--- src/rtl/qgate_pkg.sv ---
// Shared types, fixed-point constants and helpers for the single-qubit gate sequencer.
// Amplitudes are signed Q(W-FRAC).FRAC values with an implicit scale of SCALE_FACTOR.
`ifndef FIXED_WIDTH
`define FIXED_WIDTH 16
`endif
`ifndef SCALE_FACTOR
`define SCALE_FACTOR 16384
`endif
`ifndef FIXED_POINT_CONST_1
`define FIXED_POINT_CONST_1 16384
`endif

package qgate_pkg;
    localparam int W    = `FIXED_WIDTH;
    localparam int FRAC = $clog2(`SCALE_FACTOR);

    localparam logic signed [W-1:0] ONE       = W'(`FIXED_POINT_CONST_1);
    localparam logic signed [W-1:0] INV_SQRT2 =
        W'($rtoi(real'(`SCALE_FACTOR) * 0.7071067811865476 + 0.5));
    localparam logic signed [W-1:0] AMP_MAX   = {1'b0, {(W-1){1'b1}}};
    localparam logic signed [W-1:0] AMP_MIN   = {1'b1, {(W-1){1'b0}}};

    typedef enum logic [2:0] {
        OP_I   = 3'd0,
        OP_X   = 3'd1,
        OP_Y   = 3'd2,
        OP_Z   = 3'd3,
        OP_S   = 3'd4,
        OP_SDG = 3'd5,
        OP_H   = 3'd6,
        OP_RSV = 3'd7
    } op_t;

    typedef struct packed {
        logic signed [W-1:0] re;
        logic signed [W-1:0] im;
    } cplx_t;

    typedef struct packed {
        logic last;
        op_t  code;
    } op_entry_t;

    // Two's-complement negation that clips -MIN to MAX instead of wrapping.
    function automatic logic signed [W-1:0] sat_neg(input logic signed [W-1:0] x);
        return (x == AMP_MIN) ? AMP_MAX : -x;
    endfunction
endpackage

--- src/rtl/qubit_gate_sequencer_if.sv ---
// Host-side bundle: state load, opcode stream and final-state readout handshakes.
interface qubit_gate_sequencer_if;
    import qgate_pkg::*;

    logic  load_valid;
    logic  load_ready;
    cplx_t load_a;
    cplx_t load_b;
    logic  op_valid;
    logic  op_ready;
    op_t   op_code;
    logic  op_last;
    logic  out_valid;
    logic  out_ready;
    cplx_t out_a;
    cplx_t out_b;

    modport master (
        output load_valid, load_a, load_b, op_valid, op_code, op_last, out_ready,
        input  load_ready, op_ready, out_valid, out_a, out_b
    );

    modport slave (
        input  load_valid, load_a, load_b, op_valid, op_code, op_last, out_ready,
        output load_ready, op_ready, out_valid, out_a, out_b
    );
endinterface

--- src/rtl/op_fifo.sv ---
// Synchronous show-ahead FIFO for {last, code} opcode entries.
// Pushes while full are dropped; pops while empty are ignored.
module op_fifo #(
    parameter int DEPTH = 8,
    parameter int WIDTH = 4
) (
    input  logic             i_clk,
    input  logic             i_rst_n,
    input  logic             i_push,
    input  logic [WIDTH-1:0] i_data,
    input  logic             i_pop,
    output logic [WIDTH-1:0] o_data,
    output logic             o_full,
    output logic             o_empty
);
    localparam int AW = $clog2(DEPTH);

    logic [WIDTH-1:0] r_mem [DEPTH];
    logic [AW:0]      r_wr_ptr;
    logic [AW:0]      r_rd_ptr;
    logic             w_do_push;
    logic             w_do_pop;

    // Extra pointer MSB distinguishes full from empty when the indices match.
    assign o_full    = (r_wr_ptr[AW] != r_rd_ptr[AW]) && (r_wr_ptr[AW-1:0] == r_rd_ptr[AW-1:0]);
    assign o_empty   = (r_wr_ptr == r_rd_ptr);
    assign w_do_push = i_push && !o_full;
    assign w_do_pop  = i_pop && !o_empty;
    assign o_data    = r_mem[r_rd_ptr[AW-1:0]];

    always_ff @(posedge i_clk) begin
        if (!i_rst_n) begin
            r_wr_ptr <= '0;
            r_rd_ptr <= '0;
        end else begin
            if (w_do_push) r_wr_ptr <= r_wr_ptr + (AW+1)'(1);
            if (w_do_pop)  r_rd_ptr <= r_rd_ptr + (AW+1)'(1);
        end
    end

    always_ff @(posedge i_clk) begin
        if (w_do_push) r_mem[r_wr_ptr[AW-1:0]] <= i_data;
    end
endmodule

--- src/rtl/qubit_gate_sequencer.sv ---
// Applies a buffered stream of single-qubit gates to one (alpha, beta) state and
// presents the result on a valid/ready port; H takes an extra cycle for the 1/sqrt2 scale.
module qubit_gate_sequencer
    import qgate_pkg::*;
#(
    parameter int OP_FIFO_DEPTH = 8
) (
    input  logic                   i_clk,
    input  logic                   i_rst_n,
    qubit_gate_sequencer_if.slave  bus,
    output logic                   o_busy,
    output logic                   o_err_illegal_op
);
    localparam int PW = 2*W + 2;

    typedef enum logic [1:0] {S_IDLE, S_RUN, S_RUN_H2, S_DONE} state_t;

    state_t              r_state;
    state_t              w_next;
    cplx_t               r_a;
    cplx_t               r_b;
    cplx_t               w_ga;
    cplx_t               w_gb;
    logic signed [W:0]   r_hs_re;
    logic signed [W:0]   r_hs_im;
    logic signed [W:0]   r_hd_re;
    logic signed [W:0]   r_hd_im;
    logic                r_h_last;
    logic                r_err;
    logic                w_pop;
    logic                w_full;
    logic                w_empty;
    logic [3:0]          w_fifo_rd;
    op_entry_t           w_entry;

    op_fifo #(.DEPTH(OP_FIFO_DEPTH), .WIDTH(4)) u_op_fifo (
        .i_clk   (i_clk),
        .i_rst_n (i_rst_n),
        .i_push  (bus.op_valid),
        .i_data  ({bus.op_last, bus.op_code}),
        .i_pop   (w_pop),
        .o_data  (w_fifo_rd),
        .o_full  (w_full),
        .o_empty (w_empty)
    );

    assign w_entry = op_entry_t'(w_fifo_rd);

    // round(x * INV_SQRT2 / 2^FRAC) with half-LSB bias, then clip to the amplitude range.
    function automatic logic signed [W-1:0] h_scale(input logic signed [W:0] x);
        logic signed [PW-1:0] p;
        p = PW'(x) * PW'(INV_SQRT2) + (PW'(1) <<< (FRAC-1));
        p = p >>> FRAC;
        if (p > PW'(AMP_MAX)) return AMP_MAX;
        if (p < PW'(AMP_MIN)) return AMP_MIN;
        return p[W-1:0];
    endfunction

    always_ff @(posedge i_clk) begin
        if (!i_rst_n) r_state <= S_IDLE;
        else          r_state <= w_next;
    end

    always_comb begin
        w_next         = r_state;
        w_pop          = 1'b0;
        bus.load_ready = (r_state == S_IDLE);
        bus.out_valid  = (r_state == S_DONE);
        o_busy         = (r_state != S_IDLE);
        case (r_state)
            S_IDLE:   if (bus.load_valid) w_next = S_RUN;
            S_RUN: begin
                if (!w_empty) begin
                    w_pop = 1'b1;
                    if (w_entry.code == OP_H) w_next = S_RUN_H2;
                    else if (w_entry.last)    w_next = S_DONE;
                end
            end
            S_RUN_H2: w_next = r_h_last ? S_DONE : S_RUN;
            S_DONE:   if (bus.out_ready) w_next = S_IDLE;
            default:  w_next = S_IDLE;
        endcase
    end

    // Non-H gate results for the entry at the FIFO head.
    always_comb begin
        w_ga = r_a;
        w_gb = r_b;
        case (w_entry.code)
            OP_X: begin
                w_ga = r_b;
                w_gb = r_a;
            end
            OP_Y: begin
                w_ga.re = r_b.im;
                w_ga.im = sat_neg(r_b.re);
                w_gb.re = sat_neg(r_a.im);
                w_gb.im = r_a.re;
            end
            OP_Z: begin
                w_gb.re = sat_neg(r_b.re);
                w_gb.im = sat_neg(r_b.im);
            end
            OP_S: begin
                w_gb.re = sat_neg(r_b.im);
                w_gb.im = r_b.re;
            end
            OP_SDG: begin
                w_gb.re = r_b.im;
                w_gb.im = sat_neg(r_b.re);
            end
            default: ;
        endcase
    end

    always_ff @(posedge i_clk) begin
        if (!i_rst_n) begin
            r_a      <= '0;
            r_b      <= '0;
            r_hs_re  <= '0;
            r_hs_im  <= '0;
            r_hd_re  <= '0;
            r_hd_im  <= '0;
            r_h_last <= 1'b0;
            r_err    <= 1'b0;
        end else begin
            case (r_state)
                S_IDLE: begin
                    if (bus.load_valid) begin
                        r_a   <= bus.load_a;
                        r_b   <= bus.load_b;
                        r_err <= 1'b0;
                    end
                end
                S_RUN: begin
                    if (!w_empty) begin
                        if (w_entry.code == OP_H) begin
                            r_hs_re  <= {r_a.re[W-1], r_a.re} + {r_b.re[W-1], r_b.re};
                            r_hs_im  <= {r_a.im[W-1], r_a.im} + {r_b.im[W-1], r_b.im};
                            r_hd_re  <= {r_a.re[W-1], r_a.re} - {r_b.re[W-1], r_b.re};
                            r_hd_im  <= {r_a.im[W-1], r_a.im} - {r_b.im[W-1], r_b.im};
                            r_h_last <= w_entry.last;
                        end else begin
                            r_a <= w_ga;
                            r_b <= w_gb;
                        end
                        if (w_entry.code == OP_RSV) r_err <= 1'b1;
                    end
                end
                S_RUN_H2: begin
                    r_a.re <= h_scale(r_hs_re);
                    r_a.im <= h_scale(r_hs_im);
                    r_b.re <= h_scale(r_hd_re);
                    r_b.im <= h_scale(r_hd_im);
                end
                default: ;
            endcase
        end
    end

    assign bus.op_ready     = !w_full;
    assign bus.out_a        = r_a;
    assign bus.out_b        = r_b;
    assign o_err_illegal_op = r_err;
endmodule

--- src/flat_wrapper.sv ---
// flat-port wrapper written by rule: the top's interface ports become plain ports
module qubit_gate_sequencer_flat import qgate_pkg::*;
#(
    parameter int OP_FIFO_DEPTH = 8
)
  (i_clk, i_rst_n, o_busy, o_err_illegal_op, bus_load_valid, bus_load_a, bus_load_b, bus_op_valid, bus_op_code, bus_op_last, bus_out_ready, bus_load_ready, bus_op_ready, bus_out_valid, bus_out_a, bus_out_b);
  qubit_gate_sequencer_if bus_i ();
  input  logic i_clk;
  input  logic i_rst_n;
  output logic o_busy;
  output logic o_err_illegal_op;
  input wire logic [$bits(bus_i.load_valid)-1:0] bus_load_valid;
  input wire logic [$bits(bus_i.load_a)-1:0] bus_load_a;
  input wire logic [$bits(bus_i.load_b)-1:0] bus_load_b;
  input wire logic [$bits(bus_i.op_valid)-1:0] bus_op_valid;
  input wire logic [$bits(bus_i.op_code)-1:0] bus_op_code;
  input wire logic [$bits(bus_i.op_last)-1:0] bus_op_last;
  input wire logic [$bits(bus_i.out_ready)-1:0] bus_out_ready;
  output wire logic [$bits(bus_i.load_ready)-1:0] bus_load_ready;
  output wire logic [$bits(bus_i.op_ready)-1:0] bus_op_ready;
  output wire logic [$bits(bus_i.out_valid)-1:0] bus_out_valid;
  output wire logic [$bits(bus_i.out_a)-1:0] bus_out_a;
  output wire logic [$bits(bus_i.out_b)-1:0] bus_out_b;
  assign bus_i.load_valid = bus_load_valid;
  assign bus_i.load_a = bus_load_a;
  assign bus_i.load_b = bus_load_b;
  assign bus_i.op_valid = bus_op_valid;
  assign bus_i.op_code = bus_op_code;
  assign bus_i.op_last = bus_op_last;
  assign bus_i.out_ready = bus_out_ready;
  assign bus_load_ready = bus_i.load_ready;
  assign bus_op_ready = bus_i.op_ready;
  assign bus_out_valid = bus_i.out_valid;
  assign bus_out_a = bus_i.out_a;
  assign bus_out_b = bus_i.out_b;
  qubit_gate_sequencer #(.OP_FIFO_DEPTH(OP_FIFO_DEPTH)) u_core (.i_clk(i_clk), .i_rst_n(i_rst_n), .bus(bus_i), .o_busy(o_busy), .o_err_illegal_op(o_err_illegal_op));
endmodule
--- config.mk ---
export PLATFORM = asap7
export DESIGN_NAME = qubit_gate_sequencer_flat
export DESIGN_NICKNAME = d
export VERILOG_FILES = /design/src/rtl/qgate_pkg.sv /design/src/rtl/qubit_gate_sequencer_if.sv /design/src/rtl/op_fifo.sv /design/src/rtl/qubit_gate_sequencer.sv /design/src/flat_wrapper.sv
export SDC_FILE = /design/constraint.sdc
export NUM_CORES = 2
export LEC_CHECK = 0
export BUFFER_PORTS_ARGS = -buffer_cell BUFx2_ASAP7_75t_R
export CORE_MARGIN = 2.5
export CORE_UTILIZATION = 64
export CORNER = BC
export CTS_CLUSTER_DIAMETER = 40
export DETAILED_ROUTE_END_ITERATION = 12
export PLACE_DENSITY = 0.83
export RECOVER_POWER = 100
export SLEW_MARGIN = 20
export SYNTH_ARGS = -nofsm -noshare
export SYNTH_HDL_FRONTEND = slang
export SYNTH_SLANG_ARGS = --single-unit
--- constraint.sdc ---
# times in ps, capacitances in fF
create_clock -name i_clk -period 873 [get_ports i_clk]
set_input_delay 174.6 -clock i_clk [delete_from_list [all_inputs] [get_ports i_clk]]
set_output_delay 174.6 -clock i_clk [all_outputs]
set_load 5 [all_outputs]
* Word-level counts from Yosys, hierarchy flattened
Memories as Yosys holds them, arrays and structs flattened. A register that Yosys moved wholly into a read port is not among the register bits.
Cells that the tools add are included.
W data, S select, Z words.
** Storage, ports and cells
- Register bits :: 144
- Memory bits (writable) :: 32
- Input bits :: 73
- Output and inout bits :: 69
- Word-level logic and storage cells :: 152
- Memories :: 1
** Memory list
- u_core.u_op_fifo.r_mem :: depth 8, width 4, read ports 1, clocked after Yosys merged registers in 1, write ports 1, line op_fifo.sv:18 : logic [WIDTH-1:0] r_mem [DEPTH];
** Cells by class
- Add/sub/neg operators :: 13
- Multipliers :: 4
- $lt $le $gt $ge :: 8
- Eq/ne operators :: 24
- Mux-type cells :: 74
- Bitwise operators :: 1
- Reductions and logical operators :: 14
** Operators with widths (number)
- $mux W16 :: 19
- $mux W32 :: 6
- $pmux W32 S3 :: 2
- $pmux W32 S5 :: 1
- $add A32 B15 Y33 const B :: 4
- $mul A17 B15 Y32 const B :: 4
- $gt A20 B16 Y1 const B :: 4
- $lt A20 B16 Y1 const B :: 4
- $pmux W32 S2 :: 1
- $eq A16 B16 Y1 const B :: 3
- $neg A16 Y16 :: 3
- $mux W1 :: 35
- $add A16 B16 Y17 :: 2
- $sub A16 B16 Y17 :: 2
- $eq A3 B3 Y1 const B :: 4
- $mux W2 :: 6
- $reduce_and A5 Y1 :: 2
- $add A4 B1 Y4 const B :: 2
- $ne A2 B2 Y1 const B :: 4
- $pmux W2 S4 :: 1
- $reduce_and A4 Y1 :: 2
- $eq A3 B2 Y1 const B :: 2
- $mux W3 :: 2
- $ne A6 B6 Y1 const B :: 1
- other kinds (17) :: 22

* Logic depth before layout (Yosys ltp)
- Word-level depth :: 12
- Gate-level depth with buffers :: 24
- Gate-level depth less buffers :: 23

* By module
A second synthesis with hierarchy kept.
** Second synthesis, totals
- Cells, all modules :: 3454
- Area, all modules :: 419.306 µm²
** Modules (own cells, without submodules)
- qubit_gate_sequencer :: instances 1, cells each 3189, area an instance 387.711 µm², sequential area each 39.074 µm²
- op_fifo :: instances 1, cells each 265, area an instance 31.595 µm², sequential area each 12.539 µm²

* Worst setup path before layout
Ideal clock, no wire load.
- Path type :: reg-to-reg
- Start point :: register u_core.r_hs_im[3]
- End point :: register u_core.r_a (netlist bit u_core.bus.out_a[11])
- Setup time :: 15.2 ps
- Data arrival time :: 613.8 ps
- Required time :: 857.8 ps
- Setup slack :: 244.0 ps
- Stages on the path, launching flop included :: 19
- Path buffers :: 1
- Period minus slack after synthesis :: 629.0 ps
- Cells stage by stage :: DFFHQNx1 BUFx2 XNOR2x2 FAx1 FAx1 FAx1 FAx1 INVx1 FAx1 INVx1 OA211x2 OA21x2 AO21x1 AO22x1 AO221x1 AO221x1 XOR2x2 OA21x2 OA211x2
** On the way
- Word-level cells in the longest chain between the ends :: 10
- Elaborated cells between the ends (all ways) :: 15
- Those cells by class :: add/sub: 1; mul: 1; order compare: 2; mux: 11
** RTL lines
- start: declaration :: line qubit_gate_sequencer.sv:25 : logic signed [W:0] r_hs_im;
- start signal: assignment :: line qubit_gate_sequencer.sv:139 : r_hs_im <= {r_a.im[W-1], r_a.im} + {r_b.im[W-1], r_b.im};
- $mul A17 B15 Y32 * :: line qubit_gate_sequencer.sv:52 : p = PW'(x) * PW'(INV_SQRT2) + (PW'(1) <<< (FRAC-1));
- $add A32 B15 Y33 * :: line qubit_gate_sequencer.sv:52
- $lt A20 B16 Y1 :: line qubit_gate_sequencer.sv:55 : if (p < PW'(AMP_MIN)) return AMP_MIN;
- $mux W1 (2 in a row) :: line qubit_gate_sequencer.sv:55
- $mux W1 :: line qubit_gate_sequencer.sv:127 : case (r_state)
- $mux W1 :: line qubit_gate_sequencer.sv:117 : if (!i_rst_n) begin
- $mux W16 :: line qubit_gate_sequencer.sv:56 : return p[W-1:0];
- $mux W16 * :: line qubit_gate_sequencer.sv:55
- $pmux W32 S3 * :: line qubit_gate_sequencer.sv:127
- end signal: assignment :: line qubit_gate_sequencer.sv:130 : r_a <= bus.load_a;
- end signal: assignment :: line qubit_gate_sequencer.sv:144 : r_a <= w_ga;
- end: declaration :: line qubit_gate_sequencer.sv:20 : cplx_t r_a;
Mark *: on every way between the ends. The rest lies on a longest branch, timed or not. The select of a mux whose other input is x is not followed.
A chain may end at the register's enable or synchronous reset.

* Final worst setup path
- Start point :: register u_core.r_hd_re[9]
- End point :: register u_core.r_b (netlist bit u_core.bus.out_b[17])
** On the way
- Word-level cells in the longest chain between the ends :: 10
- Elaborated cells between the ends (all ways) :: 15
- Those cells by class :: add/sub: 1; mul: 1; order compare: 2; mux: 11
** RTL lines
- start: declaration :: line qubit_gate_sequencer.sv:26 : logic signed [W:0] r_hd_re;
- start signal: assignment :: line qubit_gate_sequencer.sv:140 : r_hd_re <= {r_a.re[W-1], r_a.re} - {r_b.re[W-1], r_b.re};
- $mul A17 B15 Y32 * :: line qubit_gate_sequencer.sv:52
- $add A32 B15 Y33 * :: line qubit_gate_sequencer.sv:52
- $lt A20 B16 Y1 :: line qubit_gate_sequencer.sv:55
- $mux W1 (2 in a row) :: line qubit_gate_sequencer.sv:55
- $mux W1 :: line qubit_gate_sequencer.sv:127
- $mux W1 :: line qubit_gate_sequencer.sv:117
- $mux W16 :: line qubit_gate_sequencer.sv:56
- $mux W16 * :: line qubit_gate_sequencer.sv:55
- $pmux W32 S3 * :: line qubit_gate_sequencer.sv:127
- end signal: assignment :: line qubit_gate_sequencer.sv:131 : r_b <= bus.load_b;
- end signal: assignment :: line qubit_gate_sequencer.sv:145 : r_b <= w_gb;
- end: declaration :: line qubit_gate_sequencer.sv:21 : cplx_t r_b;
Marks and branches as above.

==> flow_summary_export.csv <==
group,metric,value,unit
sta,fmaxAchievable,1428,MHz
finish,nets,3936,
placed_design,pre_cts_ws,184.6,ps
sta,hold_slack,45.58,ps
synthesis,synth_seq_cells,177,
setup_path,cp_max_fo,16,
grt,grt_usage,12.35,%
sta,fin_crit,700.4,ps
worst_hold_path,hold_start,"u_core.u_op_fifo.r_mem[1][1]",
finish,multi_input_area,362.4,um^2
finish,final_cell_mix,"INVx1 (359), XNOR2x2 (355), FAx1 (261)",
pwr,sw_frac_of_total,43.87,%
finish,final_layout_size_suffix_gt1_share,42.66,%
sta,finalCritPeriodShare,80.23,%
finish,antenna_cells,0,
clocking,postCtsHoldBufs,0,
finish,fin_util,65.68,%
sta,finalWorstSetupSlack,172.6,ps
worst_hold_path,hold_class,"reg2reg",
finish,final_common_cell,"INVx1",
synthesis,syn-mean-instance-area,0.1219,um^2
grt,grt_pass1_vias,28840,
synthesis,syn_nets,4040,
pwr,p_leak,328.9,nW
synthesis,synthCells,3706,
setup_path,setup.worst_path.start_class,"flop",
floorplanning,die_y,31.56,um
grt,gr-total-overflow,0,
sta,final.setup.tns,0,ps
clocking,cts_tree,"built",
route,antenna_left,0,
run,maxCapViolations,1,
sta,fin_skew,14.85,ps
setup_path,arrival,744,ps
run_status,violations,"max-capacitance violations",
clocking,clk_path_buf_depth,2,
sta,relSlewSlack,3.611,%
floorplanning,die_area,996.3,um^2
clocking,root_buffer,"BUFx8",
synthesis,ys_seq_area_share,11.43,%
placed_design,hpwl,8.564,mm
route,drc,0,
clocking,numCtsBuffers,17,
placed_design,gp_congestion,0.6249,
setup_path,reg2reg_from,"u_core.r_hd_re[9]",
clocking,htreeDepth,4,
grt,grt_pass1_wl,15.87,mm
route,drt-total-wl,10.61,mm
sta,maxSlewViolCount,0,
finish,syn_to_final_growth,0.9813,%
clocking,clk_latency,71,ps
grt,grt_max_degree,65,
pwr,peakVddDrop,0.002678,V
sta,worst_pin_slew,308.4,ps
sta,hold_viol,0,
clocking,cts.sinks,177,
finish,ff_latch_area,51.61,um^2
route,routedWlPerCell,2.750,um
run_status,status,"finished with violations",
pwr,seq_power_share,20.6,%
setup_path,startpoint,"u_core.r_hd_re[9]",
synthesis,ys_types,51,
placed_design,place_area,448.2,um^2
finish,final_area,456.1,um^2
sta,setup_viol,0,
setup_path,path_class,"reg2reg",
route,drt_iter0_drc,1004,
pwr,cellInternalPower,0.001449,W
clocking,post-cts-setup-buffers,0,
setup_path,endpoint_kind,"flop",
floorplanning,initial_utilization,65.04,%
sta,grt_setup_unrepaired,"false",
pwr,p_clk_share,14.6,%
pwr,p_sw,0.001133,W
placed_design,numPortBuffers,141,
floorplanning,core_area,694.4,um^2
synthesis,yosysWarnings,1,
route,vias,33050,
clocking,path_clk_slew,11,ps
pwr,p_comb_share,64.9,%
setup_path,cp_data_required_time,917,ps
finish,fillCellCount,3726,
synthesis,yosys_most_used_dff,"DFFHQNx1",
floorplanning,die_w,31.56,um
synthesis,syn-cell-area,451.6,um^2
clocking,ctsResizeCount,0,
route,vias_per_cell,8.566,
pwr,power_density,5663,nW/um^2
route,drtPass1Iterations,6,
floorplanning,io_pins,142,
floorplanning,rows,97,
synthesis,synth_async_sr_flop_share,0,%
-- cells by family after synthesis --
| family | synth area share [%] |
|---|---|
| adder cells (fa/ha/maj) | 14.79 |
| buffers and inverters | 8.319 |
| XOR/XNOR | 20.37 |
| AND/OR/NAND/NOR | 21.91 |
| AO/OA/AOI/OAI | 23.19 |
| flip-flops | 11.43 |
-- flip-flops by register name (all words and copies together), names as in the netlist, 16 cells and up, named ones only --
| signal | flops |
|---|---|
| u_core.bus.out_a | 32 |
| u_core.bus.out_b | 32 |
| u_core.r_hd_im | 17 |
| u_core.r_hd_re | 16 |
| u_core.r_hs_im | 16 |
| u_core.r_hs_re | 17 |
| u_core.u_op_fifo.r_mem | 32 |
-- through the flow --
stage,instances,total power [W]
6_report,3858,0.002583
5_1_grt,3858,0.002646
4_1_cts,3856,0.002564
3_5_place_dp,3824,0.002191
3_3_place_gp,3824,0.002184
2_1_floorplan,3706,0.002024
-- layer usage --
| metal | routed length, um | GRT usage [%] |
|---|---|---|
| M6 | 7 | 0 |
| M3 | 5068 | 24.52 |
| M2 | 3395 | 27.71 |
| M4 | 1750 | 4.889 |
| M7 | 0 | 0 |
| M5 | 387 | 3.026 |
-- synth_stat cells (2+ instances only) --
| cell | number | area share, % |
|---|---|---|
| INVx1 | 359 | 3.5 |
| XNOR2x2 | 355 | 13 |
| FAx1 | 261 | 12 |
| NOR2x1 | 257 | 5.0 |
| NAND2x1 | 248 | 4.8 |
| BUFx2 | 238 | 3.8 |
| XOR2x2 | 212 | 7.5 |
| AO21x1 | 183 | 3.5 |
| DFFHQNx1 | 177 | 11 |
| OR2x2 | 176 | 3.4 |
| OA211x2 | 163 | 4.2 |
| OA21x2 | 145 | 3.3 |
| AND2x2 | 136 | 2.6 |
| OR3x1 | 104 | 2.0 |
| MAJx2 | 103 | 3.0 |
| AND3x1 | 89 | 1.7 |
| AO221x1 | 82 | 2.6 |
| OAI21x1 | 62 | 1.6 |
| AOI21x1 | 56 | 1.4 |
| AOI211x1 | 33 | 1.3 |
| BUFx3 | 26 | 0.50 |
| AND4x1 | 24 | 0.54 |
| AOI221x1 | 21 | 0.95 |
| OAI22x1 | 21 | 0.68 |
| AO32x1 | 19 | 0.49 |
| OA222x2 | 18 | 0.70 |
| AO22x1 | 17 | 0.49 |
| OA31x2 | 15 | 0.73 |
| AND5x1 | 12 | 0.31 |
| NOR3x1 | 11 | 0.39 |
| AO31x2 | 10 | 0.52 |
| OA22x2 | 10 | 0.32 |
| OR4x1 | 10 | 0.23 |
| OR5x1 | 10 | 0.26 |
| NAND3x1 | 9 | 0.32 |
| BUFx6f | 5 | 0.16 |
| BUFx12f | 4 | 0.23 |
| BUFx4f | 4 | 0.10 |
| XNOR2x1 | 4 | 0.15 |
| AO211x2 | 3 | 0.15 |
| AOI22x1 | 2 | 0.065 |
| NAND2x2 | 2 | 0.065 |
| XOR2x1 | 2 | 0.077 |
-- power by group through the flow --
stage / clock [W] / combinational (W) / sequential, W
after global routing: 0.000385 / 0.00173 / 0.000535
final: 0.000376 / 0.00168 / 0.000532
after CTS: 0.000376 / 0.00166 / 0.000528
after detailed placement: 0 / 0.00165 / 0.000537
after global placement: 0 / 0.00165 / 0.000536
after floorplan: 0 / 0.00159 / 0.000430
-- final cells by class --
class | count | share of cell area, %
Clock buffer | 22 | 1.439
Clock inverter | 10 | 0.2781
Inverter | 359 | 3.443
Multi-Input combinational cell | 2893 | 79.46
Sequential cell | 177 | 11.32
Tap cell | 243 | 1.554
Timing Repair Buffer | 154 | 2.506
-- worst paths after layout --
check	to	slack, ps	depth (start not counted)
worst max-delay path	u_core.bus.out_b[17]	173	16
worst min-delay path	u_core.u_op_fifo.r_mem[1][1]	46	2
worst max register to register	u_core.bus.out_b[17]	173	16
worst min register to register	u_core.u_op_fifo.r_mem[1][1]	46	2
-- worst max-delay path: stages (launching register included) --
cell and delay [ps]:
DFFHQNx1 82, XOR2x2 43, FAx1 35, INVx1 12, FAx1 50, FAx1 38, FAx1 117, XNOR2x1 40
XNOR2x1 26, OA31x2 22, OA21x2 22, OR3x1 26, AND5x1 21, OR5x1 73, AO21x1 28, OA211x2 28
AOI211x1 11
Power figures use the tool's default switching activity.
